$ cat config.mk
export PLATFORM = ihp-sg13g2
export DESIGN_NAME = booth_mul_sched
export DESIGN_NICKNAME = d
export VERILOG_FILES = /design/src/rtl/booth_mul_sched_pkg.sv /design/src/rtl/booth_mul_sched_rr_arbiter.sv /design/src/rtl/booth_mul_sched.sv
export SDC_FILE = /design/constraint.sdc
export NUM_CORES = 1
export LEC_CHECK = 0
export BUFFER_PORTS_ARGS = -buffer_cell sg13g2_buf_4
export CAP_MARGIN = 20
export CORE_AREA = 22 22 138 186
export CTS_CLUSTER_DIAMETER = 30
export CTS_CLUSTER_SIZE = 8
export DETAILED_ROUTE_END_ITERATION = 10
export DIE_AREA = 0 0 160 208
export PLACE_DENSITY = 0.8
export SYNTH_ARGS = -nofsm -noshare
export SYNTH_HDL_FRONTEND = slang
export SYNTH_SLANG_ARGS = --single-unit
$ cat constraint.sdc
create_clock -name clk -period 1.6 [get_ports clk]
set_clock_uncertainty 0.1 [all_clocks]
set_input_delay 0.16 -clock clk [delete_from_list [all_inputs] [get_ports clk]]
set_output_delay 0.16 -clock clk [all_outputs]
set_load 0.02 [all_outputs]
$ cat src/rtl/booth_mul_sched_pkg.sv
// booth_mul_sched_pkg
// Shared definitions for the Booth multiplier scheduler: the controller state
// encoding, default sizing constants and an index-width helper.
package booth_mul_sched_pkg;

  typedef enum logic [2:0] {
    ST_IDLE,
    ST_START,
    ST_LDQ,
    ST_LDM,
    ST_WAIT,
    ST_RESP
  } state_e;

  localparam int DEF_NREQ    = 4;
  localparam int DEF_WIDTH   = 16;
  localparam int DEF_TIMEOUT = 64;

  // Width needed to hold an index 0..n-1, never less than one bit.
  function automatic int idx_w(input int n);
    return (n > 1) ? $clog2(n) : 1;
  endfunction

endpackage

$ cat src/rtl/booth_mul_sched_rr_arbiter.sv
// rr_arbiter
// Combinational round-robin arbiter. Searches req starting at position ptr
// and wrapping around; the first asserted request wins.
// Ports:
//   req   in  NREQ  request vector
//   ptr   in  IW    highest-priority position for this search
//   grant out NREQ  one-hot grant (all zero when no request)
//   idx   out IW    encoded index of the granted requester
//   any   out 1     at least one request present
module rr_arbiter
  import booth_mul_sched_pkg::*;
#(
  parameter  int NREQ = DEF_NREQ,
  localparam int IW   = idx_w(NREQ)
) (
  input  logic [NREQ-1:0] req,
  input  logic [IW-1:0]   ptr,
  output logic [NREQ-1:0] grant,
  output logic [IW-1:0]   idx,
  output logic            any
);

  always_comb begin
    int pos;
    grant = '0;
    idx   = '0;
    any   = 1'b0;
    pos   = 0;
    for (int i = 0; i < NREQ; i++) begin
      pos = int'(ptr) + i;
      if (pos >= NREQ) pos = pos - NREQ;
      if (!any && req[pos]) begin
        any        = 1'b1;
        grant[pos] = 1'b1;
        idx        = IW'(pos);
      end
    end
  end

endmodule

$ cat src/rtl/booth_mul_sched.sv
// booth_mul_sched
// Round-robin scheduler sharing one sequential Booth multiplier engine among
// NREQ requesters. Grants one request, pulses the engine start, loads the
// multiplier then the multiplicand over eng_data, waits for the rising edge
// of eng_done and presents the product with the requester index.
// Optional feature: define BOOTH_MUL_SCHED_TIMEOUT_EN to add a WAIT-state
// watchdog that answers with rsp_err=1, rsp_product=0 after TIMEOUT cycles.
// Ports:
//   clk, rst            clock, synchronous active-high reset
//   req_valid/req_ready per-requester handshake (ready is a one-hot pulse)
//   req_a, req_b        packed multiplicands / multipliers, slice i = req i
//   rsp_valid/rsp_ready response handshake
//   rsp_id, rsp_product, rsp_err  served index, signed product, timeout flag
//   eng_start, eng_data engine start pulse and operand bus
//   eng_done, eng_product engine done level and {A,Q} result
module booth_mul_sched
  import booth_mul_sched_pkg::*;
#(
  parameter  int NREQ    = DEF_NREQ,
  parameter  int WIDTH   = DEF_WIDTH,
  parameter  int TIMEOUT = DEF_TIMEOUT,
  localparam int IW      = idx_w(NREQ)
) (
  input  logic                    clk,
  input  logic                    rst,
  input  logic [NREQ-1:0]         req_valid,
  input  logic [NREQ*WIDTH-1:0]   req_a,
  input  logic [NREQ*WIDTH-1:0]   req_b,
  output logic [NREQ-1:0]         req_ready,
  output logic                    rsp_valid,
  input  logic                    rsp_ready,
  output logic [IW-1:0]           rsp_id,
  output logic [2*WIDTH-1:0]      rsp_product,
  output logic                    rsp_err,
  output logic                    eng_start,
  output logic [WIDTH-1:0]        eng_data,
  input  logic                    eng_done,
  input  logic [2*WIDTH-1:0]      eng_product
);

  state_e                state_q, state_d;
  logic [IW-1:0]         ptr_q, ptr_d;
  logic                  done_q;
  logic [WIDTH-1:0]      a_q, a_d;
  logic [WIDTH-1:0]      b_q, b_d;
  logic [IW-1:0]         id_q, id_d;
  logic [2*WIDTH-1:0]    prod_q, prod_d;
  logic                  done_rise;

  logic [NREQ-1:0]       arb_grant;
  logic [IW-1:0]         arb_idx;
  logic                  arb_any;

`ifdef BOOTH_MUL_SCHED_TIMEOUT_EN
  localparam int CW = idx_w(TIMEOUT);
  logic [CW-1:0]         cnt_q, cnt_d;
  logic                  err_q, err_d;
`else
  // Keeps TIMEOUT referenced when the watchdog is compiled out.
  logic                  unused_timeout;
  assign unused_timeout = ^TIMEOUT;
`endif

  rr_arbiter #(.NREQ(NREQ)) u_arb (
    .req   (req_valid),
    .ptr   (ptr_q),
    .grant (arb_grant),
    .idx   (arb_idx),
    .any   (arb_any)
  );

  // done_q resets to 1 so a done level held across reset is not an edge.
  assign done_rise = eng_done & ~done_q;

  always_comb begin
    state_d = state_q;
    ptr_d   = ptr_q;
    a_d     = a_q;
    b_d     = b_q;
    id_d    = id_q;
    prod_d  = prod_q;
`ifdef BOOTH_MUL_SCHED_TIMEOUT_EN
    cnt_d   = cnt_q;
    err_d   = err_q;
`endif
    case (state_q)
      ST_IDLE: begin
        if (arb_any) begin
          a_d     = req_a[int'(arb_idx)*WIDTH +: WIDTH];
          b_d     = req_b[int'(arb_idx)*WIDTH +: WIDTH];
          id_d    = arb_idx;
          ptr_d   = (int'(arb_idx) == NREQ-1) ? '0 : arb_idx + 1'b1;
          state_d = ST_START;
        end
      end
      ST_START: state_d = ST_LDQ;
      ST_LDQ:   state_d = ST_LDM;
      ST_LDM: begin
`ifdef BOOTH_MUL_SCHED_TIMEOUT_EN
        cnt_d   = '0;
`endif
        state_d = ST_WAIT;
      end
      ST_WAIT: begin
        if (done_rise) begin
          prod_d  = eng_product;
`ifdef BOOTH_MUL_SCHED_TIMEOUT_EN
          err_d   = 1'b0;
`endif
          state_d = ST_RESP;
        end
`ifdef BOOTH_MUL_SCHED_TIMEOUT_EN
        else if (cnt_q == CW'(TIMEOUT-1)) begin
          prod_d  = '0;
          err_d   = 1'b1;
          state_d = ST_RESP;
        end else begin
          cnt_d   = cnt_q + 1'b1;
        end
`endif
      end
      ST_RESP: begin
        if (rsp_ready) state_d = ST_IDLE;
      end
      default: state_d = ST_IDLE;
    endcase
  end

  always_ff @(posedge clk) begin
    if (rst) begin
      state_q <= ST_IDLE;
      ptr_q   <= '0;
      done_q  <= 1'b1;
      id_q    <= '0;
      prod_q  <= '0;
`ifdef BOOTH_MUL_SCHED_TIMEOUT_EN
      cnt_q   <= '0;
      err_q   <= 1'b0;
`endif
    end else begin
      state_q <= state_d;
      ptr_q   <= ptr_d;
      done_q  <= eng_done;
      id_q    <= id_d;
      prod_q  <= prod_d;
`ifdef BOOTH_MUL_SCHED_TIMEOUT_EN
      cnt_q   <= cnt_d;
      err_q   <= err_d;
`endif
    end
  end

  // Operand holding registers: only read in LDQ/LDM, so no reset needed.
  always_ff @(posedge clk) begin
    a_q <= a_d;
    b_q <= b_d;
  end

  // Outputs decoded from state or taken straight from registers.
  always_comb begin
    req_ready = '0;
    eng_data  = '0;
    if (state_q == ST_IDLE && !rst) req_ready = arb_grant;
    if (state_q == ST_LDQ) eng_data = b_q;
    if (state_q == ST_LDM) eng_data = a_q;
  end

  assign eng_start   = (state_q == ST_START);
  assign rsp_valid   = (state_q == ST_RESP);
  assign rsp_id      = id_q;
  assign rsp_product = prod_q;
`ifdef BOOTH_MUL_SCHED_TIMEOUT_EN
  assign rsp_err     = err_q;
`else
  assign rsp_err     = 1'b0;
`endif

endmodule

$ cat ihp-sg13g2_excerpts/config.mk
# Some lines of ihp-sg13g2/config.mk
# The design's config.mk overrides what is set with ?=.
export DONT_USE_CELLS += \
sg13g2_lgcp_1 \
sg13g2_sighold \
sg13g2_slgcp_1 \
sg13g2_dfrbp_2
export MIN_ROUTING_LAYER    ?= Metal2
export MAX_ROUTING_LAYER    ?= Metal5
$ cat ihp-sg13g2_excerpts/tech.lef
# Some lines of ihp-sg13g2/lef/sg13g2_tech.lef
LAYER Metal1
  TYPE ROUTING ;
  DIRECTION HORIZONTAL ;
  PITCH 0.42 ;
  WIDTH 0.16 ;
END Metal1
LAYER Metal2
  TYPE ROUTING ;
  DIRECTION VERTICAL ;
  PITCH 0.48 ;
  WIDTH 0.20 ;
END Metal2
LAYER Metal3
  TYPE ROUTING ;
  DIRECTION HORIZONTAL ;
  PITCH 0.42 ;
  WIDTH 0.20 ;
END Metal3
LAYER Metal4
  TYPE ROUTING ;
  DIRECTION VERTICAL ;
  PITCH 0.48 ;
  WIDTH 0.20 ;
END Metal4
LAYER Metal5
  TYPE ROUTING ;
  DIRECTION HORIZONTAL ;
  PITCH 0.42 ;
  WIDTH 0.20 ;
END Metal5
# Some lines of ihp-sg13g2/lef/sg13g2_stdcell.lef
SITE CoreSite
  CLASS CORE ;
  SIZE 0.48 BY 3.78 ;
END CoreSite
$ cat ihp-sg13g2_excerpts/setRC.tcl
# Some lines of ihp-sg13g2/setRC.tcl
# kohm/um and pF/um, for estimates until the routed wires are extracted.
set_layer_rc -layer Metal2 -resistance 2.53519E-03 -capacitance 1.69121E-04
set_layer_rc -layer Metal3 -resistance 1.54329E-03 -capacitance 1.82832E-04
set_layer_rc -layer Metal4 -resistance 6.31424E-04 -capacitance 1.66454E-04
set_layer_rc -layer Metal5 -resistance 6.84051E-04 -capacitance 8.57431E-05
set_wire_rc -signal -resistance 2.07259E-03 -capacitance 1.73072E-04
set_wire_rc -clock -resistance 2.48603E-03 -capacitance 1.44812E-04
$ cat ihp-sg13g2_excerpts/cells.lib
/* Excerpt of the cell library that the flow read, with its values unchanged. It holds, for a
   selection of cell families, the type with the most instances after synthesis (run 1). It also
   covers part of the worst setup path after synthesis (run 1). Delay tables are given for some arcs
   of that path. Where several tables fit an arc's edges, the slowest sets its delay; tables that
   set no delay on this path are left out. Other cells, attributes and tables are omitted. */
/* ihp-sg13g2/lib/sg13g2_stdcell_typ_1p20V_25C.lib */
library (sg13g2_stdcell_typ_1p20V_25C) {
  delay_model : table_lookup;
  capacitive_load_unit (1,pf);
  leakage_power_unit : "1pW";
  time_unit : "1ns";
  voltage_unit : "1V";
  nom_temperature : 25;
  nom_voltage : 1.2;
  operating_conditions (sg13g2_stdcell_typ_1p20V_25C) {
    process : 1;
    temperature : 25;
    voltage : 1.2;
  }
  lu_table_template (TIMING_DELAY_7x7ds1) {
    variable_1 : input_net_transition;
    variable_2 : total_output_net_capacitance;
  }
  cell (sg13g2_a21oi_1) {
    area : 9.072;
    cell_leakage_power : 114.477;
    pin (Y) {
      direction : "output";
      function : "!((A1*A2)+B1)";
    }
    pin (A1) {
      direction : "input";
      capacitance : 0.00301392;
    }
    pin (A2) {
      direction : "input";
      capacitance : 0.00304949;
    }
    pin (B1) {
      direction : "input";
      capacitance : 0.00287829;
    }
  }
  cell (sg13g2_a221oi_1) {
    area : 14.5152;
    pin (Y) {
      direction : "output";
      function : "!((A1*A2)+(B1*B2)+C1)";
      timing () {
        related_pin : "B1";
        timing_sense : negative_unate;
        timing_type : combinational;
        when : "(A1 * !A2 * B2 * !C1)";
        cell_fall (TIMING_DELAY_7x7ds1) {
          index_1 ("0.0186, 0.0966, 0.174, 0.3294, 0.6408, 1.263, 2.5074");
          index_2 ("0.001, 0.0234, 0.039, 0.0648, 0.108, 0.18, 0.3");
          values ( \
            "0.0456987, 0.140543, 0.204977, 0.311165, 0.488858, 0.783945, 1.27583", \
            "0.0772352, 0.182867, 0.247744, 0.354006, 0.531577, 0.826971, 1.31864", \
            "0.0973099, 0.22022, 0.288454, 0.39594, 0.573366, 0.868583, 1.36089", \
            "0.125271, 0.279726, 0.35872, 0.474954, 0.656384, 0.951571, 1.4426", \
            "0.164035, 0.369101, 0.468489, 0.607673, 0.810948, 1.11896, 1.61198", \
            "0.214233, 0.495308, 0.626451, 0.807252, 1.05676, 1.41303, 1.94152", \
            "0.276867, 0.662791, 0.844992, 1.08689, 1.41815, 1.86809, 2.49803" \
          );
        }
      }
    }
    pin (A1) {
      direction : "input";
      capacitance : 0.00296655;
    }
    pin (A2) {
      direction : "input";
      capacitance : 0.00300247;
    }
    pin (B1) {
      direction : "input";
      capacitance : 0.00292453;
    }
    pin (B2) {
      direction : "input";
      capacitance : 0.00302059;
    }
    pin (C1) {
      direction : "input";
      capacitance : 0.0028559;
    }
  }
  cell (sg13g2_buf_2) {
    area : 9.072;
    pin (X) {
      direction : "output";
      function : "A";
      timing () {
        related_pin : "A";
        timing_sense : positive_unate;
        timing_type : combinational;
        cell_fall (TIMING_DELAY_7x7ds1) {
          index_1 ("0.0186, 0.0966, 0.174, 0.3294, 0.6408, 1.263, 2.5074");
          index_2 ("0.001, 0.0468, 0.078, 0.1296, 0.216, 0.36, 0.6");
          values ( \
            "0.0610477, 0.122568, 0.157706, 0.215185, 0.311077, 0.470558, 0.736255", \
            "0.0973287, 0.160149, 0.195372, 0.252816, 0.348678, 0.508213, 0.773823", \
            "0.121182, 0.185907, 0.221283, 0.278717, 0.374545, 0.533945, 0.799671", \
            "0.154834, 0.224317, 0.259635, 0.317004, 0.4127, 0.572011, 0.837483", \
            "0.200369, 0.278554, 0.314848, 0.371552, 0.466412, 0.625818, 0.890958", \
            "0.25536, 0.348347, 0.386094, 0.442896, 0.537948, 0.696205, 0.961124", \
            "0.323575, 0.436744, 0.478766, 0.539276, 0.635419, 0.794093, 1.05872" \
          );
        }
      }
    }
    pin (A) {
      direction : "input";
      capacitance : 0.00261926;
    }
  }
  cell (sg13g2_dfrbpq_1) {
    area : 48.9888;
    cell_leakage_power : 510.516;
    pin (Q) {
      direction : "output";
      function : "IQ";
    }
    pin (CLK) {
      direction : "input";
      capacitance : 0.00276968;
    }
    pin (D) {
      direction : "input";
      capacitance : 0.00141962;
    }
    pin (RESET_B) {
      direction : "input";
      capacitance : 0.00508666;
    }
    ff (IQ,IQN) {
      clear : "RESET_B'";
      clocked_on : "CLK";
      next_state : "D";
    }
  }
  cell (sg13g2_nand2_1) {
    area : 7.2576;
    cell_leakage_power : 81.2456;
    pin (Y) {
      direction : "output";
      function : "!(A*B)";
    }
    pin (A) {
      direction : "input";
      capacitance : 0.00288593;
    }
    pin (B) {
      direction : "input";
      capacitance : 0.00297812;
    }
  }
  cell (sg13g2_nor2_1) {
    area : 7.2576;
    pin (Y) {
      direction : "output";
      function : "!(A+B)";
      timing () {
        related_pin : "B";
        timing_sense : negative_unate;
        timing_type : combinational;
        cell_rise (TIMING_DELAY_7x7ds1) {
          index_1 ("0.0186, 0.0966, 0.174, 0.3294, 0.6408, 1.263, 2.5074");
          index_2 ("0.001, 0.0234, 0.039, 0.0648, 0.108, 0.18, 0.3");
          values ( \
            "0.0354437, 0.167884, 0.257977, 0.406183, 0.654438, 1.06774, 1.75696", \
            "0.0583183, 0.203188, 0.293381, 0.442158, 0.690831, 1.10461, 1.79402", \
            "0.0706742, 0.236449, 0.327929, 0.476635, 0.725244, 1.14, 1.82824", \
            "0.0875366, 0.294866, 0.395804, 0.54924, 0.798443, 1.21217, 1.90141", \
            "0.110238, 0.382659, 0.507416, 0.682432, 0.944948, 1.36212, 2.05097", \
            "0.139966, 0.503209, 0.664244, 0.885028, 1.19355, 1.64636, 2.34522", \
            "0.178398, 0.659607, 0.878351, 1.16965, 1.5666, 2.11326, 2.89652" \
          );
        }
      }
    }
    pin (A) {
      direction : "input";
      capacitance : 0.00304068;
    }
    pin (B) {
      direction : "input";
      capacitance : 0.00291906;
    }
  }
}
======== Yosys cells after proc, flatten, opt, wreduce, memory -nomap -nowiden ========
Cells that the tools add are included.
storage, ports and cells
  bits in registers ....................... 72
  input port bits ......................... 168
  output and inout port bits .............. 57
operators by class
  add/sub/neg operators ................... 8
  $lt $le $gt $ge ......................... 12
  eq/ne operators ......................... 9
  shift operators ......................... 2
  muxes and demuxes ....................... 44
  bitwise gates (word level) .............. 5
  reduce and logical (&&, ||, !) cells .... 16
operators by type and width
  operator                                                                              number
  32-bit by 1-bit greater-or-equal comparator with 1-bit output, second input constant  4
  32-bit by 4-bit < comparator with 1-bit output, second input constant                 4
  32-bit two-way mux                                                                    4
  64-bit by 7-bit indexed part select with 16-bit output                                2
  32-bit by 4-bit greater-or-equal comparator with 1-bit output, second input constant  3
  32-bit by 4-bit subtractor with 32-bit output, second input constant                  3
  16-bit two-way mux                                                                    2
  4-bit two-way mux                                                                     5
  3-bit one-hot mux with 6 select lines                                                 1
  1-bit two-way mux                                                                     16
  4-bit bitwise OR                                                                      3
  2-bit two-way mux                                                                     5
  3-bit two-way mux                                                                     3
  1-bit binary-select mux with 2-bit select                                             4
  1-bit demux with 2-bit select                                                         4
  1-bit logical AND                                                                     8
  2-bit by 2-bit adder with 3-bit output, second input constant                         2
  3-bit by 2-bit equality test with 1-bit output, second input constant                 2
  3-bit equality test, second input constant                                            2
  1-bit zero test                                                                       4
  2-bit inequality test, second input constant                                          2
  2-bit AND reduction                                                                   2
  2-bit by 3-bit subtractor with 4-bit output, second input constant                    1
  2-bit by 1-bit adder with 3-bit output, second input constant                         1
  other kinds (9)                                                                       9

======== Longest topological paths before layout ========
Gate-level depths: netlist (run 1).
  word-level depth ........................ 17
  depth in mapped cells ................... 9

======== Hierarchy ========
From an unflattened synthesis (run 1), not the netlist that was laid out.
unflattened totals
  cell total of the unflattened synthesis .. 389
  area total of the unflattened synthesis .. 7807.2 µm²
by module, submodules not included
  module           instances  cells each  area each (µm²)
  booth_mul_sched  1          354         7489.8
  rr_arbiter       1          35          317.5

======== Least setup slack after synthesis (run 1) ========
OpenSTA, ideal clock, no wires.
  path kind ............................... input -> output
  start point ............................. input port req_valid[2]
  end point ............................... output port req_ready[3]
  data arrival time ....................... 1.062 ns
  required time ........................... 1.340 ns
  slack ................................... 0.278 ns
  cell stages on the path ................. 8
  path buffers ............................ 3
  cell sequence ........................... buf_8 nor2b_1 a221oi_1 buf_2 buf_2 nor2_1 nand2_1 nor4_1
on the way
  longest elaborated chain between the ends .. 14
RTL lines
  item                                                  RTL line                          RTL
  start: declaration                                    booth_mul_sched.sv:26             input logic [NREQ-1:0] req_valid,
  1-bit binary-select mux with 2-bit select             booth_mul_sched_rr_arbiter.sv:32  if (!any && req[pos]) begin
  1-bit two-way mux (not written as such) (2 in a row)  booth_mul_sched_rr_arbiter.sv:32
  1-bit two-way mux                                     booth_mul_sched_rr_arbiter.sv:32
  1-bit zero test                                       booth_mul_sched_rr_arbiter.sv:32
  1-bit logical AND                                     booth_mul_sched_rr_arbiter.sv:32
  1-bit two-way mux                                     booth_mul_sched_rr_arbiter.sv:32
  1-bit zero test                                       booth_mul_sched_rr_arbiter.sv:32
  1-bit logical AND                                     booth_mul_sched_rr_arbiter.sv:32
  1-bit two-way mux                                     booth_mul_sched_rr_arbiter.sv:32
  1-bit zero test                                       booth_mul_sched_rr_arbiter.sv:32
  1-bit logical AND                                     booth_mul_sched_rr_arbiter.sv:32
  4-bit two-way mux (*)                                 booth_mul_sched_rr_arbiter.sv:32
  4-bit two-way mux (*)                                 booth_mul_sched.sv:163            if (state_q == ST_IDLE && !rst) req_ready = arb_grant;
  end: declaration                                      booth_mul_sched.sv:29             output logic [NREQ-1:0] req_ready,
Mark *: on every way between the ends. The rest lies on a longest branch, timed or not. The select of a mux whose other input is x is not followed.

======== Worst setup path after layout (run 1) ========
  start point ............................. register ptr_q[1]
  end point ............................... register a_q[4]
on the way
  longest elaborated chain between the ends .. 16
RTL lines
  item                                                                                                    RTL line                RTL
  start: declaration                                                                                      booth_mul_sched.sv:42   logic [IW-1:0] ptr_q, ptr_d;
  start signal: assignment                                                                                booth_mul_sched.sv:142  ptr_q <= ptr_d;
  parallel branches: the longest is 16 deep, another holds 32-bit by 4-bit subtractor with 32-bit output  -
  end signal: assignment                                                                                  booth_mul_sched.sv:155  a_q <= a_d;
  end: declaration                                                                                        booth_mul_sched.sv:44   logic [WIDTH-1:0] a_q, a_d;
Several ways; the timed one is not identified. The select of a mux whose other input is x is not followed.
A chain may end at the register's enable or synchronous reset.

======== Use of the excerpt's cells after synthesis (run 1) ========
instances and area
  library cell                   number  area of all instances (µm²)
  nand2_1                        133     965.3
  a21oi_1                        87      789.3
  dfrbpq_1                       72      3527.2
  a221oi_1                       36      522.5
  buf_2                          29      263.1
  nor2_1                         8       58.1
  types not in the excerpt (24)  290     2988.2
  total                          655     9113.6

======== Worst setup path after synthesis (run 1), arc by arc ========
OpenSTA, ideal clock, no wires.
launch
  path kind ............................... input -> output
  input arrival ........................... 0.1600 ns
arc by arc
  library cell  pins      edge in and out  slew at the input (ns)  load capacitance (pF)  cell delay (ns)  output arrival (ns)
  buf_8         A to X    rise to rise     0.0000                  0.0231                 0.0555           0.2155
  nor2b_1       B_N to Y  rise to rise     0.0242                  0.0029                 0.0855           0.3010
  a221oi_1      B1 to Y   rise to fall     0.0453                  0.0026                 0.0634           0.3644
  buf_2         A to X    fall to fall     0.0695                  0.0203                 0.1110           0.4754
  buf_2         A to X    fall to fall     0.0450                  0.0311                 0.1140           0.5895
  nor2_1        B to Y    fall to rise     0.0597                  0.0062                 0.0800           0.6695
  nand2_1       B to Y    rise to fall     0.0764                  0.0056                 0.0742           0.7438
  nor4_1        D to Y    fall to rise     0.0739                  0.0200                 0.3177           1.0615
end of the path
  data arrival time ....................... 1.0615 ns
  required time ........................... 1.3400 ns
  slack ................................... 0.2785 ns

==> impl_metrics.ini, run 1 <==
[final_layout]
num_antenna_cells = 0
area_delta_synth_final_pct = 57.2
fin_area_mm2 = 0.0143
final_layout_size_suffix_gt1_frac = 0.269
final_common_cell = buf_4
final_cell_mix = buf_4 (227), nand2_1 (132), a21oi_1 (86), buf_1 (86), tiehi (72)
final_nets = 1208

[cts]
root_buffer = buf_8
cts_tree = done
cts.sinks = 72
numCtsBuffers = 17
htreeDepth = 4
clk_pin_slew_worst_paths_ns = 0.03
clk_latency_ns = 0.29
clockBufferDepth = 2

[power_and_ir_drop]
power.total_mw = 6.93
ir_drop_uv = 5080
p_leak_nw = 414
p_per_area_mw_per_mm2 = 483

[worst_setup_path]
critPathMaxFanout = 7
path_class = reg -> reg
crit_required_ns = 1.67
start_kind = register
cp_slowest_cell = a221oi_1
cp_cell_sequence = nand2_1 > a221oi_1 > buf_2 > buf_4 > buf_1 > buf_1 > o21ai_1 > a221oi_1 > nand3b_1
critPathCaptureType = register
critPathTopFamily = compound AO/OA/AOI/OAI gates
critical_path.max_stage_delay_ns = 0.25
arrival_ns = 1.62
path_buf_inv = 4

[synth]
seq_area_frac_synth = 0.387
ys_seq_elements = 72
synthesis.area_mm2 = 0.00911
ys_types = 30
yosys_warnings = 1
netlist_instances = 655
syn_area_per_cell_um2 = 13.9

[drt]
drtPass1Iterations = 5
route.metal3.wl_mm = 13.5
num_vias = 6028
wl_per_cell_um = 27.6
route.detailed.drc = 0
wirelength_metal2_mm = 14.4
vias_per_cell = 5.76
routed_wl_mm = 28.9
antenna_left = 0
drt_iter0_markers = 455
dr_wl_metal4_mm = 1.08

[die]
start_util = 0.485
die_area_mm2 = 0.0333
die_w_um = 160
ios = 225
coreArea_mm2 = 0.0188
std_cell_rows = 43
num_tap_cells = 0
dieHeight_um = 208

[grt]
grt.overflow.total = 0
antenna_found_initial = 0
gr-usage-all-layers = 0.119
grt_pass1_vias = 6091
grt_max_degree = 17
grt_first_pass_wirelength_mm = 44.0

[place]
dp_hpwl_mm = 23.3
gp_congestion = 0.630
io_buffers = 223
placed_cell_area_mm2 = 0.0129

[sta]
fin_crit_sh = 0.966
setup_violations = 0
worstMarginPinSlew_ns = 0.349
finalMaxSlewViolations = 0
drv_fanout = 1
whs_ns = 0.0311
min_period_ns = 1.55
maxSlewHeadroom = 0.861
fin_tns_setup_ns = 0
max_clock_freq_mhz = 647
hold_viol = 0

[run_status]
status = finished with violations
violations = fanout limit

[min_path]
hold_class = in -> reg

[job]
maxCapViolCount = 0
-- worst min-delay path, delay by kind of cell --
kind            cells  cell delay, ns
buf+inv             1            0.07
simple gates        1            0.03
compound gates      2            0.14
-- final cells by class --
type / instances / area, um2
multi-input combinational: 465 / 4490
fill: 813 / 4470
timing repair buffer: 371 / 4760
clock inverter: 8 / 43.5
sequential: 72 / 3530
tie: 73 / 530
clock buffer: 17 / 749
inverter: 40 / 221
-- state kept, by name, indices dropped and copies added, names as in the netlist --
signal and cells:
state_q 3, done_q 1, ptr_q 2, a_q 16
rsp_id 2, rsp_product 32, b_q 16
-- synthesized netlist by cell type (all sizes together) --
master	number	area share
or2	3	0.0030
tiehi	1	0.00080
a22oi	3	0.0036
inv	40	0.024
or4	1	0.0016
and2	4	0.0040
nor3	5	0.0050
nor4	4	0.0072
xnor2	1	0.0016
a21oi	87	0.087
nand2b	6	0.0060
o21ai	66	0.066
dfrbpq	72	0.39
and3	34	0.047
nand3	33	0.033
nand2	133	0.11
tielo	1	0.00080
nor2	9	0.0076
nand3b	32	0.045
a21o	1	0.0014
buf	76	0.099
a221oi	36	0.057
nor2b	7	0.0070
-- metal layers --
layer | up-vias | share of wire | track usage
Metal5 | - | 0 | 0
Metal4 | 0 | 0.037 | 0.00308
Metal3 | 207 | 0.47 | 0.190
Metal2 | 2802 | 0.50 | 0.298
Metal1 | 3019 | - | -
-- through the flow --
| step | util | setup WS (ns) | std cells |
|---|---|---|---|
| after detailed placement | 0.684 | 0.0472 | 982 |
| final | 0.762 | 0.0547 | 1046 |
| after global placement | 0.684 | 0.137 | 982 |
| after global routing | 0.762 | -0.0446 | 1046 |
| after floorplan | - | 0.278 | 726 |
| after CTS | 0.757 | 0.00255 | 1041 |
-- path summary, 6_finish.rpt --
path	start	end	slack, ns	cells after the start
max	ptr_q[1]	a_q[4]	0.05	9
min	rsp_ready	state_q[0]	0.03	4
min reg2reg	rsp_product[24]	rsp_product[24]	0.20	2
max reg2reg	ptr_q[1]	a_q[4]	0.05	9
-- kinds of logic (layout without fill, tap and decap cells) --
group                  after synthesis  after routing  share of synthesized area
AO/OA/AOI/OAI                      193            193                      0.215
AND/OR/NAND/NOR                    271            271                      0.272
buffers and inverters              116            436                      0.123
other                                2             73                    0.00159
flip-flops                          72             72                      0.387
XOR/XNOR                             1              1                    0.00159
-- power by group --
part	total [mW]	internal [mW]	switching, mW
logic	1.67	0.811	0.858
clock network	2.13	1.51	0.624
registers	3.12	2.97	0.150
total	6.93	5.29	1.63
-- timing repair --
item | in CTS | in global routing
endpoints found under the hold margin | 34 | 0
setup buffers | 0 | 5
endpoints found under the setup margin | 1 | 36
gates resized for setup | 1 | 19
pin swaps | 0 | 6
hold buffers | 34 | 0
No activity file was read; power rests on OpenSTA's default activity.
==> run 2: changes to the inputs <==
--- a/config.mk
+++ b/config.mk
@@ -13,6 +13,7 @@
 export DETAILED_ROUTE_END_ITERATION = 10
 export DIE_AREA = 0 0 160 208
 export PLACE_DENSITY = 0.8
+export REMOVE_ABC_BUFFERS = 1
 export SYNTH_ARGS = -nofsm -noshare
 export SYNTH_HDL_FRONTEND = slang
 export SYNTH_SLANG_ARGS = --single-unit
==> constraint.sdc (replaced) <==
create_clock -name clk -period 1.6 [get_ports clk]
set_clock_uncertainty 0.1 [all_clocks]
set_input_delay 0.24 -clock clk [delete_from_list [all_inputs] [get_ports clk]]
set_output_delay 0.24 -clock clk [all_outputs]
set_load 0.02 [all_outputs]
==> impl_metrics.ini, run 2 (synthesized netlist as in run 1, its figures left out) <==
[drt]
wl_per_cell_um = 26.0
dr_wl_metal4_um = 758
drt_iter0_markers = 381
antenna_left = 0
num_vias = 5781
routed_wl_mm = 26.6
route.detailed.drc = 0
route.metal3.wl_mm = 12.9
drtPass1Iterations = 5
wirelength_metal2_mm = 12.9
vias_per_cell = 5.65

[die]
start_util = 0.485
num_tap_cells = 0
std_cell_rows = 43
ios = 225
coreArea_mm2 = 0.0188
die_area_mm2 = 0.0333
die_w_um = 160
dieHeight_um = 208

[final_layout]
num_antenna_cells = 0
largest_reg_flops = 32
fin_area_mm2 = 0.0141
final_common_cell = buf_4
area_delta_synth_final_pct = 54.5
final_nets = 1186
final_layout_size_suffix_gt1_frac = 0.284
final_cell_mix = buf_4 (226), nand2_1 (132), a21oi_1 (86)

[min_path]
hold_class = in -> reg

[power_and_ir_drop]
p_per_area_mw_per_mm2 = 491
ir_drop_uv = 22200
p_leak_nw = 425

[run_status]
status = finished with violations
violations = fanout limit

[worst_setup_path]
start_kind = primary input
reg2reg_depth = 9
arrival_ns = 1.21
rr_endpoint = b_q[13]
critPathCaptureType = output port
reg2reg_setup_slack_ns = 0.14
r2r_start = ptr_q[1]
startpoint = rst
setup.worst_path.end = req_ready[3]
crit_required_ns = 1.26
critPathMaxFanout = 4
path_class = in -> out

[cts]
numCtsBuffers = 17
cts_tree = done
root_buffer = buf_8
clk_latency_ns = 0.29
htreeDepth = 4
clockBufferDepth = 2
clk_pin_slew_worst_paths_ns = 0.03
cts.sinks = 72

[sta]
finalMaxSlewViolations = 0
fin_crit_sh = 0.967
hold_viol = 0
max_clock_freq_mhz = 646
drv_fanout = 1
worstMarginPinSlew_ns = 0.346
setup_ws_ns = 0.0522
min_period_ns = 1.55
maxSlewHeadroom = 0.862
setup_violations = 0

[place]
placed_cell_area_mm2 = 0.0130
dp_hpwl_mm = 22.2
place_ws_ns = 0.0264
io_buffers = 223
gp_congestion = 0.638

[grt]
grt_first_pass_wirelength_mm = 39.8
grt_max_degree = 17
grt.overflow.total = 0
gr-usage-all-layers = 0.107
antenna_found_initial = 0
grt_pass1_vias = 5853

[job]
maxCapViolCount = 0
run 2: area by class of cell:
type	instances	area, um2
fill	837	4720
sequential	72	3530
tie	73	530
inverter	40	220
clock buffer	17	749
multi-input combinational	465	4490
timing repair buffer	349	4520
clock inverter	8	43.5
run 2: timing repair:
action                                 CTS  global route
setup buffers                            2             3
endpoints found under the hold margin    4             8
setup endpoints to repair                3            42
resized for setup                        4            10
pin swaps                                1             2
hold buffers                             2             8
run 2: through the flow:
stage | TNS, ns | util | hold slack [ns] | instances | power [mW]
finish | 0 | 0.749 | 0.0195 | 1024 | 6.91
global route | -0.0115 | 0.749 | 0.000837 | 1024 | 7.21
CTS | 0 | 0.739 | 0.000117 | 1013 | 6.90
detailed placement | 0 | 0.693 | 0.190 | 984 | 4.75
global placement | 0 | 0.693 | 0.188 | 984 | 4.69
floorplan | -71.15 | - | 0.193 | 650 | 3.96
run 2: per-layer routing:
metal / global-route usage / vias to the layer above / share of wire
Metal5: 0 / - / 0.0016
Metal4: 0.00140 / 5 / 0.028
Metal3: 0.179 / 157 / 0.48
Metal2: 0.258 / 2643 / 0.49
Metal1: - / 2976 / -
run 2: report_power, final:
part | total [mW] | internal (mW) | switching (mW)
sequential | 3.11 | 2.97 | 0.140
combinational | 1.68 | 0.829 | 0.846
clock | 2.13 | 1.51 | 0.618
run 2: critical path: stages:
cell and delay, ns:
dlygate4sd3_1 0.37, buf_4 0.09, nor4_2 0.16, nand2_2 0.10, nor4_2 0.10, buf_4 0.14
run 2: how the worst min path moves through the flow:
| stage | startpoint | end | cells after the start |
|---|---|---|---|
| after floorplan | state_q[2] | state_q[1] | 1 |
| after global placement | rsp_product[8] | rsp_product[8] | 2 |
| after detailed placement | rsp_product[25] | rsp_product[25] | 2 |
| after CTS | eng_product[4] | rsp_product[4] | 3 |
| after global routing | eng_product[10] | rsp_product[10] | 3 |
| final | eng_product[14] | rsp_product[14] | 3 |
==> run 3: changes to the inputs <==
--- a/config.mk
+++ b/config.mk
@@ -5,15 +5,18 @@
 export SDC_FILE = /design/constraint.sdc
 export NUM_CORES = 1
 export LEC_CHECK = 0
+export ABC_CLOCK_PERIOD_IN_PS = 1600
 export BUFFER_PORTS_ARGS = -buffer_cell sg13g2_buf_4
 export CAP_MARGIN = 20
-export CORE_AREA = 22 22 138 186
+export CORE_AREA = 22 22 130 176
 export CTS_CLUSTER_DIAMETER = 30
 export CTS_CLUSTER_SIZE = 8
 export DETAILED_ROUTE_END_ITERATION = 10
-export DIE_AREA = 0 0 160 208
-export PLACE_DENSITY = 0.8
+export DIE_AREA = 0 0 152 198
+export PLACE_DENSITY = 0.81
 export REMOVE_ABC_BUFFERS = 1
+export SLEW_MARGIN = 40
 export SYNTH_ARGS = -nofsm -noshare
 export SYNTH_HDL_FRONTEND = slang
+export SYNTH_HIERARCHICAL = 1
 export SYNTH_SLANG_ARGS = --single-unit
==> impl_metrics.ini, run 3 <==
[run_status]
status = finished with violations
violations = fanout limit

[grt]
grt_first_pass_wirelength_mm = 31.6
metal3_usage = 0.165
grtUsagemetal4 = 0.00200
grt_max_degree = 17
gr-usage-all-layers = 0.0968
grt.overflow.total = 0
antenna_found_initial = 0
grt_pass1_vias = 4168
top_usage_layer = Metal2
grtUsagemetal2 = 0.227

[synth]
ys_types = 30
yosys_warnings = 4
synthesis.area_mm2 = 0.00781
yosys.area.top_type = dfrbpq_1
synth.top_cell.area_share = 0.452
seq_area_frac_synth = 0.452
yosys-top-cells-area = dfrbpq_1 (45%), mux4_1 (16%), mux2_1 (7.9%)
syn_area_per_cell_um2 = 20.1
ys_seq_elements = 72
netlist_instances = 389
ys.flop_type = dfrbpq_1
synth_common_cells = dfrbpq_1 (72), nand2_1 (72), a21oi_1 (55)

[drt]
vias_per_cell = 5.30
drt_iter0_markers = 192
drtPass1Iterations = 4
antenna_left = 0
num_vias = 3882
wl_per_cell_um = 29.4
route.detailed.drc = 0
routed_wl_mm = 21.5

[place]
io_buffers = 223
dp_cells = 696
place_ws_ns = 0.0680
dp_hpwl_mm = 17.9
placed_cell_area_mm2 = 0.0114
gp_congestion = 0.661

[sta]
finalMaxSlewViolations = 0
drv_fanout = 1
setup_ws_ns = 0.107
worstMarginPinSlew_ns = 0.186
fin_crit_sh = 0.933
maxSlewHeadroom = 0.926
hold_viol = 0
rsz0062_at_grt = no
min_period_ns = 1.49
whs_ns = 0.0115
setup_violations = 0
max_clock_freq_mhz = 670

[die]
start_util = 0.480
coreArea_mm2 = 0.0163
num_tap_cells = 0
dieHeight_um = 198
die_w_um = 152
std_cell_rows = 40
die_area_mm2 = 0.0301
ios = 225

[final_layout]
final_layout_size_suffix_gt1_frac = 0.366
stdcell_count = 733
largest_reg_flops = 32
final_cell_mix = buf_4 (227), nand2_1 (72), tiehi (72)
fin_area_mm2 = 0.0124
final_nets = 895
num_antenna_cells = 0
final_common_cell = buf_4
area_delta_synth_final_pct = 58.9

[worst_setup_path]
arrival_ns = 1.57
reg2reg_depth = 7
critPathMaxFanout = 8
start_kind = register
path_class = reg -> reg
critPathCaptureType = register
crit_required_ns = 1.68

[min_path]
hold_class = in -> reg
hold_depth = 3

[cts]
post-cts-setup-buffers = 0
clockBufferDepth = 2
cts.sinks = 72
numCtsBuffers = 17
cts_tree = done
clk_latency_ns = 0.29
htreeDepth = 4
root_buffer = buf_8
clk_pin_slew_worst_paths_ns = 0.03

[power_and_ir_drop]
p_leak_nw = 364
power.total_mw = 6.91
p_per_area_mw_per_mm2 = 557
ir_drop_uv = 7450

[job]
maxCapViolCount = 0
## run 3: cell families (layout without fill, tap and decap cells)
| group | after synthesis | after routing | share of synthesized area |
|---|---|---|---|
| AOI/OAI and AO/OA | 67 | 67 | 0.0809 |
| xor gates and xnor gates | 2 | 2 | 0.00372 |
| buffers and inverters | 44 | 317 | 0.0837 |
| DFF | 72 | 72 | 0.452 |
| muxes | 66 | 66 | 0.235 |
| other | 2 | 73 | 0.00186 |
| and+or+nand+nor | 136 | 136 | 0.143 |
## run 3: routing by layer
layer	routed length, um	share of wire
Metal5	21	0.00097
Metal4	430	0.020
Metal2	10500	0.49
Metal3	10600	0.49
## run 3: power breakdown
| part | internal, mW | switching (mW) |
|---|---|---|
| Clock | 1.51 | 0.616 |
| Sequential | 3.00 | 0.162 |
| Combinational | 1.04 | 0.585 |
| Total | 5.55 | 1.36 |
## run 3: area by class of cell
type / count / area (um2)
tie: 73 / 530
timing repair buffer: 282 / 3880
inverter: 10 / 56.2
sequential: 72 / 3530
clock buffer: 17 / 749
multi-input combinational: 271 / 3620
clock inverter: 8 / 43.5
fill: 674 / 3850
## run 3: what timing repair did
item,4_1_cts,5_1_grt
hold endpoints to repair,5,7
endpoints found under the setup margin,0,44
resized for setup,0,10
hold buffers,5,7
## run 3: stage by stage
| step | TNS [ns] | util |
|---|---|---|
| 5_1_grt | 0 | 0.763 |
| 2_1_floorplan | -110.98 | - |
| 3_5_place_dp | 0 | 0.701 |
| 6_report | 0 | 0.763 |
| 4_1_cts | 0 | 0.754 |
| 3_3_place_gp | 0 | 0.700 |
## run 3: worst max-delay path, cell delays in order (launching register included)
cell	delay, ns
dfrbpq_1	0.26
inv_2	0.05
nor4_2	0.19
buf_2	0.15
buf_2	0.12
nand2b_1	0.08
a21oi_1	0.05
dlygate4sd3_1	0.37
## run 3: final timing paths
| check | end | slack [ns] | start |
|---|---|---|---|
| hold / removal | rsp_product[20] | 0.01 | eng_product[20] |
| setup / recovery | rsp_product[0] | 0.11 | state_q[2] |
| hold reg to reg | rsp_product[31] | 0.20 | rsp_product[31] |
| setup reg to reg | rsp_product[0] | 0.11 | state_q[2] |
